$ cat config.mk
export PLATFORM = ihp-sg13g2
export DESIGN_NAME = bits_unflatten_flat
export DESIGN_NICKNAME = d
export VERILOG_FILES = /design/src/rtl/bits_unflatten_if.sv /design/src/rtl/bits_unflatten.sv /design/src/flat_wrapper.sv
export SDC_FILE = /design/constraint.sdc
export NUM_CORES = 1
export LEC_CHECK = 0
export BUFFER_PORTS_ARGS = -buffer_cell sg13g2_buf_2
export CELL_PAD_IN_SITES_DETAIL_PLACEMENT = 0
export CELL_PAD_IN_SITES_GLOBAL_PLACEMENT = 2
export CORE_AREA = 20 20 83 86
export CTS_BUF_LIST = sg13g2_buf_2 sg13g2_buf_4 sg13g2_buf_8
export DETAILED_ROUTE_END_ITERATION = 7
export DIE_AREA = 0 0 103 106
export GPL_TIMING_DRIVEN = 0
export PLACE_DENSITY_LB_ADDON = 0.1
export SLEW_MARGIN = 20
export SYNTH_ARGS = -nofsm -noshare
export SYNTH_HDL_FRONTEND = slang
export SYNTH_SLANG_ARGS = --single-unit
$ cat constraint.sdc
create_clock -name clk -period 1.8 [get_ports clk]
set_input_delay 0.18 -clock clk [delete_from_list [all_inputs] [get_ports clk]]
set_output_delay 0.18 -clock clk [all_outputs]
set_load 0.05 [all_outputs]
$ cat src/rtl/bits_unflatten_if.sv
// Serial-bit input and assembled-symbol output bundle for bits_unflatten.
interface bits_unflatten_if #(
  parameter int M = 8
);
  logic         bypass;
  logic         I;
  logic         I_vld;
  logic         I_sof;
  logic [M-1:0] O;
  logic         O_vld;
  logic         O_err;

  modport master (
    output bypass, I, I_vld, I_sof,
    input  O, O_vld, O_err
  );

  modport slave (
    input  bypass, I, I_vld, I_sof,
    output O, O_vld, O_err
  );
endinterface

$ cat src/rtl/bits_unflatten.sv
// Collects N serial bits (first bit -> O[0]) into one registered symbol,
// with gap timeout, restart-on-sof error reporting and a BPSK bypass mode.
module bits_unflatten #(
  parameter int N                = 2,
  parameter int M                = 8,
  parameter int BYPASS_SELECTION = 1,
  parameter int GAP_MAX          = 15
) (
  input  logic            clk,
  input  logic            rst_n,
  bits_unflatten_if.slave bus
);

  localparam int CW = (N > 1) ? $clog2(N) : 1;
  localparam int GW = (GAP_MAX > 0) ? $clog2(GAP_MAX + 1) : 1;

  typedef enum logic {IDLE, COLLECT} state_t;

  state_t          state_q, state_d;
  logic [CW-1:0]   cnt_q, cnt_d;
  logic [GW-1:0]   gap_q, gap_d;
  logic [N-1:0]    part_q, part_d;
  logic [M-1:0]    o_q, o_d;
  logic            vld_q, vld_d;
  logic            err_q, err_d;
  logic            last_bit;
  logic            gap_hit;

  assign last_bit = (cnt_q == CW'(N - 1));
  // The idle cycle that would bring the gap count to GAP_MAX ends the symbol.
  assign gap_hit  = (gap_q >= GW'(GAP_MAX - 1));

  always_ff @(posedge clk) begin
    if (!rst_n) begin
      state_q <= IDLE;
      cnt_q   <= '0;
      gap_q   <= '0;
      part_q  <= '0;
      o_q     <= '0;
      vld_q   <= 1'b0;
      err_q   <= 1'b0;
    end else begin
      state_q <= state_d;
      cnt_q   <= cnt_d;
      gap_q   <= gap_d;
      part_q  <= part_d;
      o_q     <= o_d;
      vld_q   <= vld_d;
      err_q   <= err_d;
    end
  end

  always_comb begin
    state_d = state_q;
    if (bus.bypass) begin
      state_d = IDLE;
    end else begin
      case (state_q)
        IDLE:    if (bus.I_vld && bus.I_sof) state_d = COLLECT;
        COLLECT: begin
          if (bus.I_vld) begin
            if (!bus.I_sof && last_bit) state_d = IDLE;
          end else if (gap_hit) begin
            state_d = IDLE;
          end
        end
        default: state_d = IDLE;
      endcase
    end
  end

  always_comb begin
    cnt_d  = cnt_q;
    gap_d  = gap_q;
    part_d = part_q;
    o_d    = o_q;
    vld_d  = 1'b0;
    err_d  = 1'b0;
    if (bus.bypass) begin
      // Bypass drops any partial symbol silently.
      cnt_d  = '0;
      gap_d  = '0;
      part_d = '0;
      if (bus.I_vld) begin
        vld_d               = 1'b1;
        o_d                 = '0;
        o_d[BYPASS_SELECTION] = bus.I;
      end
    end else begin
      case (state_q)
        IDLE: begin
          if (bus.I_vld && bus.I_sof) begin
            part_d    = '0;
            part_d[0] = bus.I;
            cnt_d     = CW'(1);
            gap_d     = '0;
          end
        end
        COLLECT: begin
          if (bus.I_vld) begin
            gap_d = '0;
            if (bus.I_sof) begin
              err_d     = 1'b1;
              part_d    = '0;
              part_d[0] = bus.I;
              cnt_d     = CW'(1);
            end else if (last_bit) begin
              vld_d        = 1'b1;
              o_d          = '0;
              o_d[N-1:0]   = part_q;
              o_d[N-1]     = bus.I;
              cnt_d        = '0;
              part_d       = '0;
            end else begin
              part_d[cnt_q] = bus.I;
              cnt_d         = cnt_q + CW'(1);
            end
          end else if (gap_hit) begin
            err_d  = 1'b1;
            cnt_d  = '0;
            gap_d  = '0;
            part_d = '0;
          end else begin
            gap_d = gap_q + GW'(1);
          end
        end
        default: begin
          cnt_d  = '0;
          gap_d  = '0;
          part_d = '0;
        end
      endcase
    end
  end

  assign bus.O     = o_q;
  assign bus.O_vld = vld_q;
  assign bus.O_err = err_q;

endmodule

$ cat src/flat_wrapper.sv
// flat-port wrapper written by rule: the top's interface ports become plain ports
module bits_unflatten_flat 
#(
  parameter int N                = 2,
  parameter int M                = 8,
  parameter int BYPASS_SELECTION = 1,
  parameter int GAP_MAX          = 15
)
  (clk, rst_n, bus_bypass, bus_I, bus_I_vld, bus_I_sof, bus_O, bus_O_vld, bus_O_err);
  bits_unflatten_if #(.M(M)) bus_i ();
  input  logic clk;
  input  logic rst_n;
  input wire logic [$bits(bus_i.bypass)-1:0] bus_bypass;
  input wire logic [$bits(bus_i.I)-1:0] bus_I;
  input wire logic [$bits(bus_i.I_vld)-1:0] bus_I_vld;
  input wire logic [$bits(bus_i.I_sof)-1:0] bus_I_sof;
  output wire logic [$bits(bus_i.O)-1:0] bus_O;
  output wire logic [$bits(bus_i.O_vld)-1:0] bus_O_vld;
  output wire logic [$bits(bus_i.O_err)-1:0] bus_O_err;
  assign bus_i.bypass = bus_bypass;
  assign bus_i.I = bus_I;
  assign bus_i.I_vld = bus_I_vld;
  assign bus_i.I_sof = bus_I_sof;
  assign bus_O = bus_i.O;
  assign bus_O_vld = bus_i.O_vld;
  assign bus_O_err = bus_i.O_err;
  bits_unflatten #(.N(N), .M(M), .BYPASS_SELECTION(BYPASS_SELECTION), .GAP_MAX(GAP_MAX)) u_core (.clk(clk), .rst_n(rst_n), .bus(bus_i));
endmodule
## Yosys cells after proc, flatten, opt, wreduce, memory -nomap -nowiden

Cells that the tools add are included.

| word-level totals | value |
|---|---|
| register bits after elaboration | 18 |
| latch bits | 0 |
| memory bits (writable) | 0 |
| bits in read-only memories | 0 |
| input port bits | 6 |
| output and inout bits | 10 |
| memories kept | 0 |

| operators by class | value |
|---|---|
| add/subtract/negate cells | 2 |
| multiply operators | 0 |
| divide/modulo/power cells | 0 |
| magnitude comparators | 3 |
| eq/ne operators | 3 |
| shifts and indexed selects | 0 |
| mux-type cells | 39 |
| bitwise operators | 2 |
| reduce and logical (&&, ||, !) cells | 10 |

Operators with widths:

| cell | number |
|---|---|
| $mux 8 | 6 |
| $mux 1 | 19 |
| $mux 4 | 3 |
| $mux 2 | 5 |
| $pmux 4 s2 | 1 |
| $add 4x1->4 const B | 1 |
| $ge 4x4->1 const B | 1 |
| $pmux 1 s2 | 2 |
| $pmux 2 s2 | 1 |
| $reduce_and 4->1 | 1 |
| $reduce_bool 2->1 | 2 |
| $logic_and 1x1->1 | 3 |
| $ne 3x3->1 const B | 1 |
| $reduce_or 3->1 | 1 |
| $bwmux 2 | 1 |
| $lt 1x2->1 const B | 1 |
| $ne 2x1->1 const B | 1 |
| $ne 2x2->1 const B | 1 |
| $not 1->1 | 2 |
| $reduce_and 2->1 | 1 |
| $reduce_or 2->1 | 1 |
| $add 1x1->1 const B | 1 |
| $demux 1 s1 | 1 |
| $ge 1x1->1 const B | 1 |
| $logic_not 1->1 | 1 |

## Logic depth before layout (Yosys ltp)

Gate-level depths: netlist of the first run.

| depth | value |
|---|---|
| depth in word-level cells | 9 |
| gate-level depth with buffers | 3 |
| mapped depth without buffers | 3 |

## Least setup slack after synthesis of the first run

OpenSTA, ideal clock, no wires.

| timing path | value |
|---|---|
| path kind | reg-to-reg |
| start | register u_core.state_q |
| end | register u_core.o_q[0] (netlist: u_core.bus.O[0]) |
| data arrival time | 0.632 ns |
| required time | 1.678 ns |
| setup slack | 1.046 ns |
| stages on the path, launching flop included | 4 |
| buffers on the path | 0 |
| period minus slack after synthesis | 0.754 ns |
| path through | dfrbpq_1 nand3b_1 a21oi_1 mux2_1 |

| between the ends | value |
|---|---|
| cells in the longest elaborated chain, start to end | 2 |

RTL lines:

| element | line | RTL |
|---|---|---|
| start: declaration | bits_unflatten.sv:19 | `state_t state_q, state_d;` |
| start signal: assignment | bits_unflatten.sv:43 | `state_q <= state_d;` |
| $reduce_bool 2->1 (no line) | n/a |  |
| $reduce_and 4->1 (no line) | n/a |  |
| end signal: assignment | bits_unflatten.sv:39 | `o_q <= '0;` |
| end signal: assignment | bits_unflatten.sv:47 | `o_q <= o_d;` |
| end: declaration | bits_unflatten.sv:23 | `logic [M-1:0] o_q, o_d;` |

No other way between the ends.
A chain may end at the register's enable or synchronous reset.

## Worst setup path in the final report of the first run

| timing path | value |
|---|---|
| start | register u_core.state_q |
| end | register u_core.o_q[1] (netlist: u_core.bus.O[1]) |

Same word-level chain as after synthesis.

==> results of run 1 <==
==> metal layers <==
layer | vias to the layer above | routed length, um | share of wire (%) | GRT usage (%)
Metal1 | 268 | - | - | -
Metal2 | 182 | 802 | 47 | 5.517
Metal3 | 5 | 864 | 51 | 4.510
Metal4 | 0 | 29 | 1.7 | 0
Metal5 | - | 0 | 0 | 0
==> sequential cells by signal, summed over array words and instances, names as in the netlist <==
name,cells
u_core.bus.O,2
u_core.gap_q,4
u_core.bus.O_vld,1
u_core.state_q,1
u_core.bus.O_err,1
u_core.part_q,1
u_core.cnt_q,1
==> power groups by stage <==
| stage | registers [mW] | clock network (mW) | logic, mW |
|---|---|---|---|
| 5_1_grt | 0.333 | 0.104 | 0.0481 |
| 3_5_place_dp | 0.341 | 0 | 0.0426 |
| 6_report | 0.334 | 0.0901 | 0.0435 |
| 3_3_place_gp | 0.341 | 0 | 0.0436 |
| 4_1_cts | 0.334 | 0.0948 | 0.0427 |
| 2_1_floorplan | 0.344 | 0 | 0.0286 |
==> logic make-up after synthesis <==
logic type | Yosys count | synth area share, %
other | 2 | 1.394
AND/OR/NAND/NOR | 26 | 23.00
AO/OA/AOI/OAI | 14 | 13.59
flip-flops | 11 | 51.74
multiplexers | 2 | 3.484
buffers and inverters | 11 | 6.794
==> Yosys cell counts (all sizes together) (3+ instances only) <==
cell type / instances / area share, %
a21oi: 7 / 6.1
and2: 5 / 4.4
buf: 6 / 4.2
dfrbpq: 11 / 52
inv: 5 / 2.6
nand2: 6 / 4.2
nand3: 6 / 5.2
nand4: 3 / 3.1
nor2b: 3 / 3.0
o21ai: 4 / 3.5
==> cell type report <==
type	instances	area (um^2)	share of cell area, %
Multi-Input combinational cell	42	417.3	33.00
Timing Repair Buffer	9	81.65	6.456
Clock buffer	3	27.22	2.152
Clock inverter	1	5.443	0.4304
Buffer	6	43.55	3.443
Tie cell	17	123.4	9.756
Inverter	5	27.22	2.152
Sequential cell	11	538.9	42.61
==> how the worst max path moves through the flow <==
stage | slack, ns | from | cells past startpoint | endpoint
CTS | 0.91 | u_core.state_q | 3 | u_core.bus.O[1]
floorplan | 1.05 | u_core.state_q | 3 | u_core.bus.O[0]
detailed placement | 0.92 | bus_I_sof | 4 | u_core.bus.O[1]
global placement | 0.90 | bus_I_sof | 4 | u_core.bus.O[1]
global route | 0.85 | u_core.state_q | 3 | u_core.bus.O[1]
finish | 0.92 | u_core.state_q | 3 | u_core.bus.O[1]
==> results.py, run 1 <==
metrics = {
    "status": {
        "status": "completed",
    },
    "floorplanning": {
        "fp.dieW_um": 103,
        "die_area_um2": 10920,
        "initial_core_util_pct": 27.60,
        "die-height_um": 106,
        "tapCellCount": 0,
        "std_cell_rows": 16,
        "coreArea_um2": 3774,
        "ioPinCount": 16,
    },
    "routing": {
        "drc": 0,
        "routed_via_density": 4.840,
        "drt_iter0_markers": 23,
        "drt_wl_total_um": 1697,
        "drt_pass1_iterations": 4,
        "num_vias": 455,
        "ant_nets": 0,
        "wl_per_cell_um": 18.05,
    },
    "yosys": {
        "yosysUniqueCellTypes": 18,
        "ys_seq_elements": 11,
        "seq_area_frac_synth_pct": 51.74,
        "synthesis.instances": 66,
        "avgSynthCellArea_um2": 15.78,
        "synth_area_um2": 1041,
        "ys_warn_count": 1,
        "synthFlopType": "dfrbpq_1",
    },
    "worst_setup_path": {
        "cpPeakStageDelay_ns": 0.27,
        "worstPathCellList": "nand3b_1 -> a21oi_1 -> mux2_1",
        "setup.worst_path.end_class": "register",
        "critPathRequiredTime_ns": 1.86,
        "critPathSlowestCell": "dfrbpq_1",
        "reg2reg_to": "u_core.bus.O[1]",
        "path_class": "register to register",
        "cp_num_buf_inv": 0,
        "arrival_ns": 0.94,
        "reg2reg_depth": 3,
        "r2r_start": "u_core.state_q",
        "crit_fanout": 8,
        "start_kind": "register",
        "r2r_setup_slack_ns": 0.92,
        "crit_family": "flip-flops",
    },
    "cts": {
        "post_cts_resized": 0,
        "cts_hold_buf": 0,
        "ctsHtreeMaxLevel": 1,
        "postCtsSetupBuffers": 0,
        "cts.sink_count": 11,
        "path_clk_slew_ns": 0.07,
        "cts_made_buffers": 3,
        "clock_latency_ns": 0.17,
        "clockBufferDepth": 2,
        "cts_tree": "built",
        "root_buffer": "buf_2",
    },
    "placement": {
        "place_ws_ns": 0.9197,
        "port_buffers": 9,
        "post-place-cells": 90,
        "gp_congestion": 0.4896,
        "dpl_cell_area_um2": 1232,
        "dp_hpwl_um": 1373,
    },
    "timing": {
        "period_needed_ns": 0.8833,
        "drv_fanout": 0,
        "final_max_slew_viol_count": 0,
        "setup_ws_ns": 0.9167,
        "holdWs_ns": 0.1903,
        "period_share_pct": 49.07,
        "grt_setup_unrepaired": "false",
        "worst_slew_pin_slew_ns": 0.2172,
        "finClkSkew_ns": 0.002987,
        "slew_headroom_pct": 91.34,
        "finalHoldViolCount": 0,
        "fmax_ghz": 1.132,
        "setup-violations-final": 0,
        "setup-tns-final_ns": 0,
    },
    "pwr": {
        "intPower_mw": 0.3801,
        "p_total_mw": 0.4677,
        "power_density_nw_per_um2": 369.9,
        "clkPwrFrac_pct": 19.3,
        "combPwrFrac_pct": 9.3,
        "power.share.switching_pct": 18.71,
        "peakVddDrop_mv": 1.192,
        "p_switching_mw": 0.08754,
        "p_leak_nw": 157.3,
        "seq_power_share_pct": 71.5,
    },
    "layout": {
        "final_cells": 94,
        "utilization_pct": 33.51,
        "layout_commonest_cell": "buf_2",
        "fill_cells": 262,
        "area_delta_synth_final_pct": 21.43,
        "fin_area_um2": 1265,
        "drive_gt1_share_pct": 13.83,
        "final_net_count": 101,
        "final_cell_mix": "buf_2, dfrbpq_1, tiehi",
        "antenna_cells": 0,
    },
    "global_route": {
        "grt_pass1_vias": 523,
        "grt_pass1_wl_um": 2887,
        "globalRouteTotalUtil_pct": 2.476,
        "antenna_found_initial": 0,
        "grt_max_degree": 9,
        "grt-ovfl-total": 0,
    },
    "hold_path": {
        "hold_end": "u_core.bus.O_vld",
        "hold_path.class": "input pin to register",
        "whs_path_depth": 2,
        "hp-start": "rst_n",
    },
    "run": {
        "drv_cap": 0,
    },
}
No activity file was read; power rests on OpenSTA's default activity.
==> run 2, diff against run 1 <==
==> constraint.sdc (replaced) <==
create_clock -name clk -period 0.8 [get_ports clk]
set_input_delay 0.08 -clock clk [delete_from_list [all_inputs] [get_ports clk]]
set_output_delay 0.08 -clock clk [all_outputs]
set_load 0.05 [all_outputs]
==> results.py, run 2 (synthesized netlist as in run 1, its figures left out) <==
metrics = {
    "pwr": {
        "p_switching_mw": 0.1930,
        "intPower_mw": 0.8583,
        "clkPwrFrac_pct": 18.8,
        "p_leak_nw": 154.6,
        "power_density_nw_per_um2": 798.2,
        "peakVddDrop_mv": 3.082,
        "combPwrFrac_pct": 9.6,
        "power.share.switching_pct": 18.35,
        "seq_power_share_pct": 71.6,
    },
    "floorplanning": {
        "die_area_um2": 10920,
        "ioPinCount": 16,
        "coreArea_um2": 3774,
        "die-height_um": 106,
        "std_cell_rows": 16,
        "tapCellCount": 0,
        "initial_core_util_pct": 27.60,
        "fp.dieW_um": 103,
    },
    "timing": {
        "slew_headroom_pct": 93.10,
        "fmax_ghz": 1.211,
        "setup_ws_ns": -0.02581,
        "final_max_slew_viol_count": 0,
        "grt_setup_unrepaired": "true",
        "worst_slew_pin_slew_ns": 0.1729,
        "finalHoldViolCount": 0,
        "drv_fanout": 0,
        "period_needed_ns": 0.8258,
        "finClkSkew_ns": 0.0005762,
        "setup-violations-final": 1,
        "period_share_pct": 103.2,
    },
    "worst_setup_path": {
        "path_class": "register to register",
        "critPathRequiredTime_ns": 0.85,
        "r2r_setup_slack_ns": -0.03,
        "setup.worst_path.end_class": "register",
        "start_kind": "register",
        "arrival_ns": 0.88,
        "crit_fanout": 7,
    },
    "routing": {
        "num_vias": 484,
        "drt_wl_total_um": 1785,
        "routed_via_density": 4.840,
        "ant_nets": 0,
        "drt_pass1_iterations": 4,
        "drt_iter0_markers": 26,
        "wl_per_cell_um": 17.85,
        "drc": 0,
    },
    "run": {
        "drv_cap": 0,
    },
    "layout": {
        "antenna_cells": 0,
        "fin_area_um2": 1317,
        "final_cells": 100,
        "area_delta_synth_final_pct": 26.48,
        "layout_commonest_cell": "buf_2",
        "drive_gt1_share_pct": 16.00,
        "final_cell_mix": "buf_2, buf_1, tiehi",
        "final_net_count": 107,
        "largest_register_ffs": 4,
        "largest_register": "u_core.gap_q",
        "fill_cells": 259,
    },
    "cts": {
        "cts_made_buffers": 3,
        "ctsHtreeMaxLevel": 1,
        "root_buffer": "buf_2",
        "path_clk_slew_ns": 0.07,
        "clock_latency_ns": 0.16,
        "cts.sink_count": 11,
        "cts_tree": "built",
        "clockBufferDepth": 2,
    },
    "placement": {
        "dpl_cell_area_um2": 1232,
        "place_ws_ns": -0.05952,
        "port_buffers": 9,
        "gp_congestion": 0.4896,
        "dp_hpwl_um": 1373,
        "post-place-cells": 90,
    },
    "status": {
        "violations": "negative setup slack",
        "status": "finished with violations",
    },
    "global_route": {
        "grt_max_degree": 9,
        "grt-ovfl-total": 0,
        "antenna_found_initial": 0,
        "grt_pass1_vias": 523,
        "grt_pass1_wl_um": 2887,
        "globalRouteTotalUtil_pct": 2.476,
    },
    "hold_path": {
        "hold_path.class": "input pin to register",
    },
}
[run 2: final timing paths]
| kind | startpoint | endpoint | cells after the start |
|---|---|---|---|
| max reg2reg | u_core.state_q | u_core.gap_q[3] | 6 |
| max | u_core.state_q | u_core.gap_q[3] | 6 |
| min | rst_n | u_core.bus.O_vld | 2 |
| min reg2reg | u_core.part_q[0] | u_core.part_q[0] | 2 |
[run 2: critical path, cell delays in order, from the launching register on]
cell and delay, ns:
dfrbpq_2 0.23, buf_1 0.09, nand4_1 0.13, buf_2 0.13
buf_1 0.07, nand3_1 0.04, a21oi_1 0.04
[run 2: power by group through the flow]
stage | sequential, mW | clock (mW) | combinational, mW
after global routing | 0.750 | 0.237 | 0.113
after detailed placement | 0.768 | 0 | 0.0958
after floorplan | 0.775 | 0 | 0.0644
after CTS | 0.751 | 0.213 | 0.0969
final | 0.753 | 0.197 | 0.101
after global placement | 0.768 | 0 | 0.0980
[run 2: per-layer routing]
layer	wire, um	vias to the layer above	track usage, %	share of wire, %
Metal5	0	-	0	0
Metal4	42	0	0	2.4
Metal3	891	9	4.510	50
Metal2	852	195	5.517	48
Metal1	-	280	-	-
[run 2: layout make-up]
class	count	area (um^2)	share of cell area, %
Buffer	6	43.55	3.306
Sequential cell	11	540.7	41.05
Tie cell	17	123.4	9.366
Multi-Input combinational cell	42	422.8	32.09
Clock inverter	1	5.443	0.4132
Inverter	5	27.22	2.066
Clock buffer	3	27.22	2.066
Timing Repair Buffer	15	127.0	9.642
[run 2: per-stage QoR]
stage	hold WS [ns]	total power [mW]	setup TNS [ns]	utilization, %
finish	0.09102	1.051	-0.02581	34.90
global route	0.07943	1.099	-0.2224	34.90
CTS	0.08473	1.062	0	33.70
detailed placement	0.2707	0.8634	-0.1603	32.64
global placement	0.2701	0.8656	-0.2109	32.64
floorplan	0.1665	0.8391	0	-
[run 2: timing repair]
item	in CTS	in global routing
resized for setup	2	0
pin swaps	0	5
setup buffers	0	6
hold buffers	0	0
setup endpoints to repair	6	6
cloned	0	0
